## src/rtl/i2c_bus_arbiter_if.sv

```systemverilog
// Handshake bundle of one i2c_master port: command fields, valids, readies, read data and status.
// "master" drives the command side; "slave" answers with readies, data and NACK.
interface i2c_bus_arbiter_if;
    logic [6:0] slave_addr;
    logic [7:0] reg_addr;
    logic [4:0] byte_len;
    logic [7:0] wdata;
    logic       cmd_valid;
    logic       write_valid;
    logic       read_valid;
    logic       rw_mode;
    logic       cmd_ready;
    logic       write_ready;
    logic       read_ready;
    logic [7:0] read_data;
    logic       data_valid;
    logic       nack;

    modport master (
        output slave_addr, reg_addr, byte_len, wdata,
        output cmd_valid, write_valid, read_valid, rw_mode,
        input  cmd_ready, write_ready, read_ready, read_data, data_valid, nack
    );

    modport slave (
        input  slave_addr, reg_addr, byte_len, wdata,
        input  cmd_valid, write_valid, read_valid, rw_mode,
        output cmd_ready, write_ready, read_ready, read_data, data_valid, nack
    );
endinterface

```

## src/rtl/i2c_bus_arbiter.sv

```systemverilog
// Round-robin, session-holding arbiter letting two requesters share one i2c_master.
// Optional session watchdog: define I2C_ARB_TIMEOUT_EN to abort sessions after TIMEOUT_CYCLES.
//
// state  | meaning
// IDLE   | no grant; waits for an eligible request while the master is idle
// GRANT0 | requester 0 owns the master for its whole session
// GRANT1 | requester 1 owns the master for its whole session
// ABORT  | hung session cut off; waits for the master to return idle
module i2c_bus_arbiter #(
    parameter int unsigned TIMEOUT_CYCLES = 2_000_000
) (
    input  logic               clk_i,
    input  logic               rst_i,
    input  logic               req0_i,
    input  logic               req1_i,
    output logic               gnt0_o,
    output logic               gnt1_o,
    i2c_bus_arbiter_if.slave   r0,
    i2c_bus_arbiter_if.slave   r1,
    i2c_bus_arbiter_if.master  m,
    output logic               timeout_o
);

    typedef enum logic [1:0] {S_IDLE, S_GRANT0, S_GRANT1, S_ABORT} state_t;

    localparam logic [21:0] TO_LAST = 22'(TIMEOUT_CYCLES - 1);

    state_t state_q, state_d;
    logic   last_q, last_d;
    logic   gnt0_q, gnt0_d;
    logic   gnt1_q, gnt1_d;
    logic   elig0, elig1;
    logic   expired;

`ifdef I2C_ARB_TIMEOUT_EN
    logic [21:0] cnt_q, cnt_d;
    logic [1:0]  blocked_q, blocked_d;
    logic        timeout_q, timeout_d;

    assign elig0     = req0_i & ~blocked_q[0];
    assign elig1     = req1_i & ~blocked_q[1];
    assign expired   = (cnt_q == TO_LAST);
    assign timeout_o = timeout_q;

    always_comb begin
        cnt_d = '0;
        if (state_q == S_GRANT0 || state_q == S_GRANT1) begin
            cnt_d = cnt_q + 22'd1;
        end
        // A flag is raised by the abort and only a dropped request clears it.
        blocked_d[0] = (state_q == S_GRANT0 && state_d == S_ABORT) | (blocked_q[0] & req0_i);
        blocked_d[1] = (state_q == S_GRANT1 && state_d == S_ABORT) | (blocked_q[1] & req1_i);
        timeout_d    = (state_q == S_ABORT) && m.cmd_ready;
    end

    always_ff @(posedge clk_i or negedge rst_i) begin
        if (!rst_i) begin
            cnt_q     <= '0;
            blocked_q <= '0;
            timeout_q <= 1'b0;
        end else begin
            cnt_q     <= cnt_d;
            blocked_q <= blocked_d;
            timeout_q <= timeout_d;
        end
    end
`else
    logic unused_cfg;

    assign elig0      = req0_i;
    assign elig1      = req1_i;
    assign expired    = 1'b0;
    assign timeout_o  = 1'b0;
    assign unused_cfg = ^TO_LAST;
`endif

    always_comb begin
        state_d = state_q;
        last_d  = last_q;
        case (state_q)
            S_IDLE: begin
                if (m.cmd_ready) begin
                    // On contention the requester that was not granted last wins.
                    if (elig0 && (!elig1 || last_q)) begin
                        state_d = S_GRANT0;
                        last_d  = 1'b0;
                    end else if (elig1) begin
                        state_d = S_GRANT1;
                        last_d  = 1'b1;
                    end
                end
            end
            S_GRANT0: begin
                if (!req0_i && m.cmd_ready) state_d = S_IDLE;
                else if (expired)          state_d = S_ABORT;
            end
            S_GRANT1: begin
                if (!req1_i && m.cmd_ready) state_d = S_IDLE;
                else if (expired)          state_d = S_ABORT;
            end
            default: begin
                if (m.cmd_ready) state_d = S_IDLE;
            end
        endcase
        gnt0_d = (state_d == S_GRANT0);
        gnt1_d = (state_d == S_GRANT1);
    end

    always_ff @(posedge clk_i or negedge rst_i) begin
        if (!rst_i) begin
            state_q <= S_IDLE;
            last_q  <= 1'b1;
            gnt0_q  <= 1'b0;
            gnt1_q  <= 1'b0;
        end else begin
            state_q <= state_d;
            last_q  <= last_d;
            gnt0_q  <= gnt0_d;
            gnt1_q  <= gnt1_d;
        end
    end

    assign gnt0_o = gnt0_q;
    assign gnt1_o = gnt1_q;

    always_comb begin
        m.slave_addr   = '0;
        m.reg_addr     = '0;
        m.byte_len     = '0;
        m.wdata        = '0;
        m.cmd_valid    = 1'b0;
        m.write_valid  = 1'b0;
        m.read_valid   = 1'b0;
        m.rw_mode      = 1'b0;
        r0.cmd_ready   = 1'b0;
        r0.write_ready = 1'b0;
        r0.read_ready  = 1'b0;
        r0.read_data   = '0;
        r0.data_valid  = 1'b0;
        r0.nack        = 1'b0;
        r1.cmd_ready   = 1'b0;
        r1.write_ready = 1'b0;
        r1.read_ready  = 1'b0;
        r1.read_data   = '0;
        r1.data_valid  = 1'b0;
        r1.nack        = 1'b0;
        case (state_q)
            S_GRANT0: begin
                m.slave_addr   = r0.slave_addr;
                m.reg_addr     = r0.reg_addr;
                m.byte_len     = r0.byte_len;
                m.wdata        = r0.wdata;
                m.cmd_valid    = r0.cmd_valid;
                m.write_valid  = r0.write_valid;
                m.read_valid   = r0.read_valid;
                m.rw_mode      = r0.rw_mode;
                r0.cmd_ready   = m.cmd_ready;
                r0.write_ready = m.write_ready;
                r0.read_ready  = m.read_ready;
                r0.read_data   = m.read_data;
                r0.data_valid  = m.data_valid;
                r0.nack        = m.nack;
            end
            S_GRANT1: begin
                m.slave_addr   = r1.slave_addr;
                m.reg_addr     = r1.reg_addr;
                m.byte_len     = r1.byte_len;
                m.wdata        = r1.wdata;
                m.cmd_valid    = r1.cmd_valid;
                m.write_valid  = r1.write_valid;
                m.read_valid   = r1.read_valid;
                m.rw_mode      = r1.rw_mode;
                r1.cmd_ready   = m.cmd_ready;
                r1.write_ready = m.write_ready;
                r1.read_ready  = m.read_ready;
                r1.read_data   = m.read_data;
                r1.data_valid  = m.data_valid;
                r1.nack        = m.nack;
            end
            default: ;
        endcase
    end

endmodule
```

## src/flat_wrapper.sv

```systemverilog
// flat-port wrapper written by rule: the top's interface ports become plain ports
module i2c_bus_arbiter_flat 
#(
    parameter int unsigned TIMEOUT_CYCLES = 2_000_000
)
  (clk_i, rst_i, req0_i, req1_i, gnt0_o, gnt1_o, timeout_o, r0_slave_addr, r0_reg_addr, r0_byte_len, r0_wdata, r0_cmd_valid, r0_write_valid, r0_read_valid, r0_rw_mode, r0_cmd_ready, r0_write_ready, r0_read_ready, r0_read_data, r0_data_valid, r0_nack, r1_slave_addr, r1_reg_addr, r1_byte_len, r1_wdata, r1_cmd_valid, r1_write_valid, r1_read_valid, r1_rw_mode, r1_cmd_ready, r1_write_ready, r1_read_ready, r1_read_data, r1_data_valid, r1_nack, m_slave_addr, m_reg_addr, m_byte_len, m_wdata, m_cmd_valid, m_write_valid, m_read_valid, m_rw_mode, m_cmd_ready, m_write_ready, m_read_ready, m_read_data, m_data_valid, m_nack);
  i2c_bus_arbiter_if r0_i ();
  i2c_bus_arbiter_if r1_i ();
  i2c_bus_arbiter_if m_i ();
  input  logic clk_i;
  input  logic rst_i;
  input  logic req0_i;
  input  logic req1_i;
  output logic gnt0_o;
  output logic gnt1_o;
  output logic timeout_o;
  input wire logic [$bits(r0_i.slave_addr)-1:0] r0_slave_addr;
  input wire logic [$bits(r0_i.reg_addr)-1:0] r0_reg_addr;
  input wire logic [$bits(r0_i.byte_len)-1:0] r0_byte_len;
  input wire logic [$bits(r0_i.wdata)-1:0] r0_wdata;
  input wire logic [$bits(r0_i.cmd_valid)-1:0] r0_cmd_valid;
  input wire logic [$bits(r0_i.write_valid)-1:0] r0_write_valid;
  input wire logic [$bits(r0_i.read_valid)-1:0] r0_read_valid;
  input wire logic [$bits(r0_i.rw_mode)-1:0] r0_rw_mode;
  output wire logic [$bits(r0_i.cmd_ready)-1:0] r0_cmd_ready;
  output wire logic [$bits(r0_i.write_ready)-1:0] r0_write_ready;
  output wire logic [$bits(r0_i.read_ready)-1:0] r0_read_ready;
  output wire logic [$bits(r0_i.read_data)-1:0] r0_read_data;
  output wire logic [$bits(r0_i.data_valid)-1:0] r0_data_valid;
  output wire logic [$bits(r0_i.nack)-1:0] r0_nack;
  input wire logic [$bits(r1_i.slave_addr)-1:0] r1_slave_addr;
  input wire logic [$bits(r1_i.reg_addr)-1:0] r1_reg_addr;
  input wire logic [$bits(r1_i.byte_len)-1:0] r1_byte_len;
  input wire logic [$bits(r1_i.wdata)-1:0] r1_wdata;
  input wire logic [$bits(r1_i.cmd_valid)-1:0] r1_cmd_valid;
  input wire logic [$bits(r1_i.write_valid)-1:0] r1_write_valid;
  input wire logic [$bits(r1_i.read_valid)-1:0] r1_read_valid;
  input wire logic [$bits(r1_i.rw_mode)-1:0] r1_rw_mode;
  output wire logic [$bits(r1_i.cmd_ready)-1:0] r1_cmd_ready;
  output wire logic [$bits(r1_i.write_ready)-1:0] r1_write_ready;
  output wire logic [$bits(r1_i.read_ready)-1:0] r1_read_ready;
  output wire logic [$bits(r1_i.read_data)-1:0] r1_read_data;
  output wire logic [$bits(r1_i.data_valid)-1:0] r1_data_valid;
  output wire logic [$bits(r1_i.nack)-1:0] r1_nack;
  output wire logic [$bits(m_i.slave_addr)-1:0] m_slave_addr;
  output wire logic [$bits(m_i.reg_addr)-1:0] m_reg_addr;
  output wire logic [$bits(m_i.byte_len)-1:0] m_byte_len;
  output wire logic [$bits(m_i.wdata)-1:0] m_wdata;
  output wire logic [$bits(m_i.cmd_valid)-1:0] m_cmd_valid;
  output wire logic [$bits(m_i.write_valid)-1:0] m_write_valid;
  output wire logic [$bits(m_i.read_valid)-1:0] m_read_valid;
  output wire logic [$bits(m_i.rw_mode)-1:0] m_rw_mode;
  input wire logic [$bits(m_i.cmd_ready)-1:0] m_cmd_ready;
  input wire logic [$bits(m_i.write_ready)-1:0] m_write_ready;
  input wire logic [$bits(m_i.read_ready)-1:0] m_read_ready;
  input wire logic [$bits(m_i.read_data)-1:0] m_read_data;
  input wire logic [$bits(m_i.data_valid)-1:0] m_data_valid;
  input wire logic [$bits(m_i.nack)-1:0] m_nack;
  assign r0_i.slave_addr = r0_slave_addr;
  assign r0_i.reg_addr = r0_reg_addr;
  assign r0_i.byte_len = r0_byte_len;
  assign r0_i.wdata = r0_wdata;
  assign r0_i.cmd_valid = r0_cmd_valid;
  assign r0_i.write_valid = r0_write_valid;
  assign r0_i.read_valid = r0_read_valid;
  assign r0_i.rw_mode = r0_rw_mode;
  assign r0_cmd_ready = r0_i.cmd_ready;
  assign r0_write_ready = r0_i.write_ready;
  assign r0_read_ready = r0_i.read_ready;
  assign r0_read_data = r0_i.read_data;
  assign r0_data_valid = r0_i.data_valid;
  assign r0_nack = r0_i.nack;
  assign r1_i.slave_addr = r1_slave_addr;
  assign r1_i.reg_addr = r1_reg_addr;
  assign r1_i.byte_len = r1_byte_len;
  assign r1_i.wdata = r1_wdata;
  assign r1_i.cmd_valid = r1_cmd_valid;
  assign r1_i.write_valid = r1_write_valid;
  assign r1_i.read_valid = r1_read_valid;
  assign r1_i.rw_mode = r1_rw_mode;
  assign r1_cmd_ready = r1_i.cmd_ready;
  assign r1_write_ready = r1_i.write_ready;
  assign r1_read_ready = r1_i.read_ready;
  assign r1_read_data = r1_i.read_data;
  assign r1_data_valid = r1_i.data_valid;
  assign r1_nack = r1_i.nack;
  assign m_slave_addr = m_i.slave_addr;
  assign m_reg_addr = m_i.reg_addr;
  assign m_byte_len = m_i.byte_len;
  assign m_wdata = m_i.wdata;
  assign m_cmd_valid = m_i.cmd_valid;
  assign m_write_valid = m_i.write_valid;
  assign m_read_valid = m_i.read_valid;
  assign m_rw_mode = m_i.rw_mode;
  assign m_i.cmd_ready = m_cmd_ready;
  assign m_i.write_ready = m_write_ready;
  assign m_i.read_ready = m_read_ready;
  assign m_i.read_data = m_read_data;
  assign m_i.data_valid = m_data_valid;
  assign m_i.nack = m_nack;
  i2c_bus_arbiter #(.TIMEOUT_CYCLES(TIMEOUT_CYCLES)) u_core (.clk_i(clk_i), .rst_i(rst_i), .req0_i(req0_i), .req1_i(req1_i), .gnt0_o(gnt0_o), .gnt1_o(gnt1_o), .r0(r0_i), .r1(r1_i), .m(m_i), .timeout_o(timeout_o));
endmodule
```

## config.mk

```make
export PLATFORM = asap7
export DESIGN_NAME = i2c_bus_arbiter_flat
export DESIGN_NICKNAME = d
export VERILOG_FILES = /design/src/rtl/i2c_bus_arbiter_if.sv /design/src/rtl/i2c_bus_arbiter.sv /design/src/flat_wrapper.sv
export SDC_FILE = /design/constraint.sdc
export NUM_CORES = 1
export LEC_CHECK = 0
export ABC_AREA = 1
export ABC_CLOCK_PERIOD_IN_PS = 280
export BUFFER_PORTS_ARGS = -buffer_cell BUFx4_ASAP7_75t_R
export CAP_MARGIN = 10
export CORE_ASPECT_RATIO = 1.25
export CORE_MARGIN = 1.5
export CORE_UTILIZATION = 33
export CORNER = TC
export DETAILED_ROUTE_END_ITERATION = 16
export GPL_ROUTABILITY_DRIVEN = 0
export GPL_TIMING_DRIVEN = 1
export PLACE_DENSITY_LB_ADDON = 0.12
export RECOVER_POWER = 25
export REMOVE_ABC_BUFFERS = 1
export SYNTH_ARGS = -nofsm -noshare
export SYNTH_HDL_FRONTEND = slang
export SYNTH_SLANG_ARGS = --single-unit
```

## constraint.sdc

```tcl
# times in ps, capacitances in fF
create_clock -name clk_i -period 280 [get_ports clk_i]
set_input_delay 28 -clock clk_i [delete_from_list [all_inputs] [get_ports clk_i]]
set_output_delay 28 -clock clk_i [all_outputs]
set_load 1 [all_outputs]
```

==> results of run 1 <==
cell usage in the layout, fill, tap and decap left out:
cell,instances
AOI21x1,2
AO22x1,2
INVx1,8
OAI21x1,2
BUFx4,140
NOR3x1,1
NAND2x2,2
NOR2x1,6
NOR2x2,2
NAND3x1,1
OR3x1,1
INVx4,1
TIEHIx1,5
INVx3,2
OA21x2,1
BUFx3,4
AO22x2,30
TIELOx1,1
DFFASRHQNx1,5
NAND2x1,3
BUFx2,5
AND3x1,25
repair_timing:
item                       4_1_cts  5_1_grt
setup endpoints to repair        0       45
hold endpoints to repair         5        0
gates resized for setup          0        3
hold buffers                     1        0
setup buffers                    0        1
power by group through the flow:
stage | registers [W] | logic, W | clock network, W
3_5_place_dp | 0.0000444 | 0.000415 | 0
2_1_floorplan | 0.0000579 | 0.000182 | 0
5_1_grt | 0.0000437 | 0.000442 | 0.0000245
6_report | 0.0000431 | 0.000423 | 0.0000229
4_1_cts | 0.0000440 | 0.000416 | 0.0000232
3_3_place_gp | 0.0000440 | 0.000413 | 0
synth_stat cells:
master       instances
DFFASRHQNx1          5
INVx1                8
BUFx2                4
BUFx6f               3
BUFx4f               1
NOR3x1               1
OA21x2               1
INVx2                1
OR3x1                1
AO22x1               2
AOI21x1              2
BUFx3                4
NOR2x2               1
TIELOx1              1
INVx3                2
NOR2x1               6
NAND2x2              2
TIEHIx1              1
OAI21x1              2
AND3x1              25
AO22x2              30
NAND2x1              3
NAND3x1              1
state kept, by name, summed over array words and instances (netlist names):
register        flops
u_core.state_q      2
u_core.last_q       1
u_core.gnt0_o       1
u_core.gnt1_o       1
routing by layer:
| layer | global-route usage | vias up |
|---|---|---|
| M5 | 0.05055 | 0 |
| M6 | 0 | 0 |
| M2 | 0.1795 | 870 |
| M4 | 0.07940 | 65 |
| M1 | - | 671 |
| M7 | 0 | - |
| M3 | 0.1541 | 194 |
logic make-up (layout without fill, tap and decap cells):
family                 after synthesis  count (layout)
AOI/OAI and AO/OA                   37              37
buffers and inverters               23             160
and+or+nand+nor                     40              41
DFF                                  5               5
other                                2               6
through the flow:
stage / utilization / TNS [ps] / total power [W]
3_3_place_gp: 0.7463 / 0 / 0.0004571
5_1_grt: 0.7631 / 0 / 0.0005101
4_1_cts: 0.7561 / 0 / 0.0004832
6_report: 0.7631 / 0 / 0.0004895
3_5_place_dp: 0.7463 / 0 / 0.0004598
2_1_floorplan: - / -0.3447 / 0.0002400
final timing paths:
kind | start | to | slack [ps]
setup / recovery | u_core.state_q[1]$_DFF_PN0_ | m_slave_addr[1] | 8
hold / removal | rst_i | u_core.state_q[1]$_DFF_PN0_ | 3
setup reg to reg | u_core.state_q[0]$_DFF_PN0_ | u_core.last_q$_DFFE_PN1P_ | 64
hold reg to reg | u_core.last_q$_DFFE_PN1P_ | u_core.last_q$_DFFE_PN1P_ | 84
max in group asynchronous | rst_i | u_core.last_q$_DFFE_PN1P_ | 254
min in group clk_i | req0_i | u_core.gnt0_o$_DFF_PN0_ | 29
area by class of cell:
type | count | area (um2) | share of cell area
clock buffers | 4 | 0.2916 | 0.01028
inverters | 11 | 0.5832 | 0.02055
multi-input cells | 78 | 9.171 | 0.3232
flip-flops and latches | 5 | 1.895 | 0.06680
well taps | 50 | 1.458 | 0.05139
tie cells | 6 | 0.2624 | 0.009250
repair buffers | 145 | 14.71 | 0.5185
==> metrics, run 1 <==
combinational fraction of design power=0.865; post-synth top area cell=AO22x2; H-tree depth=1; Seq/Total Area, Yosys=0.1486; outcome=complete, no violations; fmax=between 3000 and 4000 MHz; Simple-Gate Fraction of Synth Area=0.2994; Initial DRC Count=31; DR pass1 iterations=4; first-pass GRT wire length=about 990 um; R2R cell count=5; area grow syn2layout=122.4%; CP Depth=5; Sw Share=0.3922; worst slew pin tran=between 60 and 70 ps; Worst EP required=252 ps; M4 wire length=138 um; Slew headroom=0.8094; later-pin clock latency in the skew report=36 ps; nets@finish=between 300 and 400; total buffers and inverters traversed by the critical path=3; Synth warnings=1; ranking of synthesized cells by area=AO22x2 34%, AND3x1 17%, DFFASRHQNx1 15%; Tmin final=between 200 and 300 ps; P_leak=29.61 nW; DRT antenna net count=0; largest family of logic cells by synthesized area=compound AO/OA/AOI/OAI gates; DR vias/cell=roughly 6.0; CP Class=reg2out; CP max-delay cell=DFFASRHQNx1; Chip Height=around 10 um; Antenna diodes=0; Reg clk slew, reported paths=12 ps; Max-Cap Viols=0; peak supply drop=7802 uV; Routed WL=about 680 um; Seq cells post-synth=5; Worst setup SP type=register; Inst Count DP=approximately 300; Synth Instances=~110; Post-Syn Area=approximately 13 um2; core box area=between 30 and 40 um2; P_sw=about 0.00019 W; vias in the first global route=about 1600; M2 WL=206 um; CP top delay family=buffers and inverters; uppermost routed layer=M5; clock buffer depth=2; die footprint=85.19 um2; Top Ports=142; slack of the critical path=roughly 8 ps; fill count=~210; final hold vios=0; clock network power share=0.047; M3 routed WL=about 260 um; worst clock skew=1.368 ps; endpoints failing setup=0; post-synth cell types=23; DR vias=1800; post-synthesis compound-gate area fraction=0.4080; pre-CTS WS=41.31 ps; share of layout cells above drive strength 1=0.7510; Row Count=25; critical path peak fanout=32; PwrDens=around 17000 mW/mm2; CTS tree=built; WHS=3.366 ps; worst min-delay path class=in2async; Final Slew Violations=0; # port buffers=140; gr ovfl total=0; residual DRC count=0; Critical Path End Type=output pin; Placed Area=around 28 um2; syn_area_per_cell=~0.12 um2; crit path DAT=about 240 ps; cts bufs inserted=3; finished layout cell area=between 20 and 30 um2; RSZ-0062 raised after global routing=no; clk root buf=BUFx2; die width=between 8 and 9 um; Final period util=0.9709; crit-path cells=INVx3, NAND2x2, INVx4, AO22x2, BUFx4; largest net degree at the start of global routing=34; WL/cell=2.258 um; # clock sinks=5; share of the synthesized area in the top cell type=0.3429; Pint=between 0.0002 and 0.0003 W; GR Util All Layers=0.09331; area share of fa/ha/maj cells after synthesis=0; Starting Density=0.3432; Finished Layout Cells=approximately 300; HPWL after DPL=just under 600 um; Flop pwr share=0.088; crit-path max cell delay=about 68 ps; xor and xnor area share after synthesis=0
(Power assumes the default switching activity.)
==> run 2, diff against run 1 <==
==> constraint.sdc (replaced) <==
# times in ps, capacitances in fF
create_clock -name clk_i -period 280 [get_ports clk_i]
set_input_delay 70 -clock clk_i [delete_from_list [all_inputs] [get_ports clk_i]]
set_output_delay 70 -clock clk_i [all_outputs]
set_load 1 [all_outputs]
==> metrics, run 2 (synthesis gave the netlist of run 1 again) <==
endpoints failing setup=33 (+33); Initial DRC Count=24 (-23%); first-pass GRT wire length=1.041 mm (+5.5%); Tmin final=298.9 ps (+27.03 ps); Row Count=25 (unchanged); Top reg by flops=u_core.state_q; failing checks=negative setup slack; P_leak=34.52 nW (+17%); Pint=0.0003571 W (+20%); die footprint=85.19 um2 (unchanged); Worst setup SP type=register; clock buffer depth=2 (unchanged); PwrDens=18630 mW/mm2 (+8.0%); total buffers and inverters traversed by the critical path=4 (+1); final core utilization=0.8337 (+0.07059); Max-Cap Viols=0 (unchanged); slack of the critical path=-18.87 ps (-27.03 ps); DR vias=1906 (+5.9%); crit path DAT=229 ps (-15 ps); crit-path max cell delay=67 ps (about the same); critical path peak fanout=8 (-75%); # port buffers=140 (unchanged); M3 Resource Use GR=0.1802 (+0.02610); cts bufs inserted=3 (unchanged); CTS tree=built; GR Util All Layers=0.09767 (+0.004358); Critical Path End Type=output pin; CP top delay family=buffers and inverters; combinational fraction of design power=0.887 (+0.022); crit-path cells=INVx3, NAND2x2, BUFx6f, INVx4, AO22x2, BUFx4; max reg flops=2 (unchanged); worst min-delay path class=in2async; P_sw=0.0002202 W (+15%); fmax=3346 MHz (-9.0%); Sw Share=0.3814 (-0.01079); CP max-delay cell=DFFASRHQNx1; Worst EP required=210 ps (-42 ps); residual DRC count=0 (unchanged); nets@finish=345 (+4.2%); commonest non-fill, non-tap cell in the layout=BUFx4; die width=8.561 um (unchanged); clock network power share=0.041 (-0.006); share of layout cells above drive strength 1=0.7681 (+0.01706); gr ovfl total=0 (unchanged); DR vias/cell=6.089 (+1.2%); Reg clk slew, reported paths=13 ps (about the same); Slew headroom=0.8699 (+0.06047); clk root buf=BUFx2; Starting Density=0.3432 (unchanged); HPWL after DPL=583 um (-1.0%); most frequent cells in the layout=115 x BUFx4, 30 x AO22x2, 24 x AND3x1, 24 x BUFx4f; CP Class=reg2out; Routed WL=718 um (+6.4%); Final Slew Violations=0 (unchanged); vias in the first global route=1758 (+8.0%); Inst Count DP=294 (+0.68%); Finished Layout Cells=313 (+4.7%); grt M2 use=0.1748 (-0.004736); later-pin clock latency in the skew report=36 ps (about the same); WL/cell=2.294 um (+1.6%); Hold Buf Count CTS=0 (-1); worst slew pin tran=41.64 ps (-19.35 ps); DR pass1 iterations=2 (-2); core box area=37.18 um2 (unchanged); gr busiest metal=M3; Final period util=1.067 (+0.09653); outcome=complete, but fails checks; peak supply drop=7666 uV (-1.7%); grt M4 use=0.07660 (-0.002802); Top Ports=142 (unchanged); largest net degree at the start of global routing=17 (-50%); Flop pwr share=0.072 (-0.016); area grow syn2layout=143.0%; # clock sinks=5 (unchanged); Chip Height=9.951 um (unchanged); worst clock skew=1.667 ps (+0.2991 ps); final hold vios=0 (unchanged); DRT antenna net count=0 (unchanged); H-tree depth=1 (unchanged); Antenna diodes=0 (unchanged); RSZ-0062 raised after global routing=yes; fill count=190 (-11%)
[run 2: layout make-up]
type	count	area, um2	area share
Clock buffer	4	0.2916	0.009407
Inverter	11	0.6853	0.02211
Multi-Input combinational cell	77	9.142	0.2949
Sequential cell	5	1.895	0.06115
Tap cell	50	1.458	0.04704
Tie cell	6	0.2624	0.008467
Timing Repair Buffer	156	16.90	0.5452
Timing Repair inverter	4	0.3645	0.01176
[run 2: metal layers]
metal  vias to the layer above  part of all wire  wire length (um)
M1                         698                 -                 -
M2                         928              0.30               217
M3                         212              0.40               289
M4                          68              0.19               139
M5                           0              0.10                72
M6                           0                 0                 0
M7                           -                 0                 0
[run 2: final timing paths]
| path | endpoint | slack, ps | startpoint | cells past startpoint |
|---|---|---|---|---|
| worst min-delay path | u_core.state_q[1]$_DFF_PN0_ | 30 | rst_i | 1 |
| min in group clk_i | u_core.gnt0_o$_DFF_PN0_ | 69 | req0_i | 3 |
| worst max-delay path | m_write_valid | -19 | u_core.state_q[1]$_DFF_PN0_ | 6 |
| worst max register to register | u_core.last_q$_DFFE_PN1P_ | 62 | u_core.state_q[0]$_DFF_PN0_ | 7 |
| worst min register to register | u_core.last_q$_DFFE_PN1P_ | 85 | u_core.last_q$_DFFE_PN1P_ | 2 |
| max in group asynchronous | u_core.last_q$_DFFE_PN1P_ | 228 | rst_i | 1 |
[run 2: worst reg2reg max path: cells and delay by family, from the launching register on]
| kind | cells | stage delay [ps] |
|---|---|---|
| buf+inv | 3 | 70 |
| flops | 1 | 61 |
| simple gates | 3 | 47 |
| compound gates | 1 | 23 |
[run 2: per-stage QoR]
stage	cell area, um2	power, W	hold WS, ps	worst slack [ps]	setup TNS (ps)
CTS	30.20	0.0005554	29.83	-16.33	-563.8
finish	31.00	0.0005773	29.57	-18.87	-574.1
global route	31.00	0.0005989	27.25	-27.16	-915.8
floorplan	11.74	0.0002400	43.33	-32.30	-1007
global placement	28.04	0.0004681	69.88	4.056	0
detailed placement	28.04	0.0004695	70.00	0.3969	0
[run 2: power groups by stage]
| stage | Clock [W] | Sequential [W] | Combinational, W |
|---|---|---|---|
| detailed placement | 0 | 0.0000444 | 0.000425 |
| finish | 0.0000236 | 0.0000415 | 0.000512 |
| global placement | 0 | 0.0000442 | 0.000424 |
| CTS | 0.0000236 | 0.0000415 | 0.000490 |
| global route | 0.0000254 | 0.0000420 | 0.000532 |
| floorplan | 0 | 0.0000579 | 0.000182 |
[run 2: repair_timing]
item / 4_1_cts / 5_1_grt
gates resized for setup: 27 / 24
pin swaps: 9 / 1
setup buffers: 8 / 3
endpoints found under the setup margin: 58 / 58
gates cloned: 5 / 0
==> run 3, diff against run 2 <==
--- a/constraint.sdc
+++ b/constraint.sdc
@@ -3,3 +3,3 @@
 set_input_delay 70 -clock clk_i [delete_from_list [all_inputs] [get_ports clk_i]]
 set_output_delay 70 -clock clk_i [all_outputs]
-set_load 1 [all_outputs]
+set_load 5 [all_outputs]
==> metrics, run 3 (synthesis gave the netlist of run 1 again) <==
total buffers and inverters traversed by the critical path=3 (-1); worst clock skew=1.944 ps (+0.2769 ps); residual DRC count=0 (unchanged); WHS=29.98 ps (+0.4132 ps); DR vias/cell=6.003 (-1.4%); Worst setup SP type=register; Initial DRC Count=37 (+54%); DR vias=1867 (-2.0%); Top Ports=142 (unchanged); Routed WL=771 um (+7.4%); area grow syn2layout=158.2%; Tmin final=304.4 ps (+5.477 ps); M3 routed WL=337 um (+17%); share of layout cells above drive strength 1=0.7701 (+0.002054); # port buffers=140 (unchanged); pre-CTS WS=-2.747 ps (-3.144 ps); H-tree depth=1 (unchanged); Reg clk slew, reported paths=13 ps (about the same); clock buffer depth=2 (unchanged); critical path peak fanout=8 (unchanged); DR pass1 iterations=2 (unchanged); fmax=3286 MHz (-1.8%); largest net degree at the start of global routing=26 (+9); vias in the first global route=1848 (+5.1%); # clock sinks=5 (unchanged); Top reg by flops=u_core.state_q; endpoints failing setup=58 (+76%); cts bufs inserted=3 (unchanged); Final Slew Violations=0 (unchanged); CP Class=reg2out; outcome=complete, but fails checks; Worst EP required=210 ps (about the same); Critical Path End Type=output pin; Hold Buf Count CTS=0 (unchanged); RSZ-0062 raised after global routing=yes; M4 wire length=131 um (-5.8%); nets@finish=343 (-0.58%); crit-path max cell delay=67 ps (about the same); worst min-delay path class=in2async; critical path's most frequent cell=INVx3; crit-path cells=INVx3, NAND2x2, INVx3, AO22x2, BUFx6f; Slew headroom=0.8009 (-0.06901); M2 WL=228 um (+5.1%); uppermost routed layer=M5; commonest non-fill, non-tap cell in the layout=BUFx4; die footprint=85.19 um2 (unchanged); first-pass GRT wire length=1.137 mm (+9.2%); gr ovfl total=0 (unchanged); clk root buf=BUFx2; CTS tree=built; Final period util=1.087 (+0.01956); final hold vios=0 (unchanged); Chip Height=9.951 um (unchanged); most frequent cells in the layout=82 x BUFx4, 60 x BUFx6f, 32 x AO22x2, 25 x AND3x1, 8 x INVx1; slack of the critical path=-24.35 ps (-5.477 ps); worst slew pin tran=63.72 ps (+22.08 ps); die width=8.561 um (unchanged); CP max-delay cell=DFFASRHQNx1; Row Count=25 (unchanged); DRT antenna net count=0 (unchanged); Starting Density=0.3432 (unchanged); Antenna diodes=0 (unchanged); GR Util All Layers=0.1075 (+0.009816); CP top delay family=flip-flops; peak supply drop=13370 uV (+74%); later-pin clock latency in the skew report=36 ps (about the same); WL/cell=2.479 um (+8.1%); max reg flops=2 (unchanged); P_leak=40.81 nW (+18%); failing checks=negative setup slack; crit path DAT=234 ps (+5 ps); setup_tns=-970.2 ps (-396.1 ps); HPWL after DPL=576.7 um (-1.1%); core box area=37.18 um2 (unchanged); PwrDens=24180 mW/mm2 (+30%); Max-Cap Viols=0 (unchanged)
## run 3: through the flow
| stage | utilization | power (W) | std cells | instance area [um2] |
|---|---|---|---|---|
| after CTS | 0.8824 | 0.0007929 | 310 | 32.81 |
| final | 0.8859 | 0.0007965 | 311 | 32.94 |
| after detailed placement | 0.7541 | 0.0006141 | 294 | 28.04 |
| after global placement | 0.7541 | 0.0006130 | 294 | 28.04 |
| after floorplan | - | 0.0003827 | 99 | 11.74 |
| after global routing | 0.8859 | 0.0008176 | 311 | 32.94 |
## run 3: layer usage
metal / up-vias / track usage
M3: 220 / 0.2145
M7: - / 0
M2: 888 / 0.1884
M5: 0 / 0.05296
M4: 65 / 0.06913
M6: 0 / 0
M1: 694 / -
## run 3: cell type report
class	count	area, um2
Timing Repair Buffer	154	18.90
Multi-Input combinational cell	77	9.054
Fill cell	139	4.243
Sequential cell	5	1.895
Tap cell	50	1.458
Inverter	11	0.6853
Timing Repair inverter	4	0.3937
Clock buffer	4	0.2916
Tie cell	6	0.2624
## run 3: power by group
part           switching [W]  total (W)  leakage, nW  internal [W]
sequential        0.00000813  0.0000427        0.835     0.0000346
clock             0.00000888  0.0000232        0.273     0.0000143
combinational       0.000363   0.000731         39.7      0.000368
## run 3: worst paths after layout
path | to | start | slack (ps) | cells past startpoint
worst max-delay path | m_slave_addr[3] | u_core.state_q[1]$_DFF_PN0_ | -24 | 5
worst min-delay path | u_core.state_q[0]$_DFF_PN0_ | rst_i | 30 | 1
worst max register to register | u_core.last_q$_DFFE_PN1P_ | u_core.state_q[0]$_DFF_PN0_ | 18 | 9
worst min register to register | u_core.last_q$_DFFE_PN1P_ | u_core.last_q$_DFFE_PN1P_ | 84 | 2
max in group asynchronous | u_core.last_q$_DFFE_PN1P_ | rst_i | 227 | 1
min in group clk_i | u_core.gnt0_o$_DFF_PN0_ | req0_i | 69 | 3
## run 3: what timing repair did
action,4_1_cts,5_1_grt
cloned,5,0
resized for setup,135,2
setup endpoints to repair,58,58
pin swaps,29,15
setup buffers,8,1
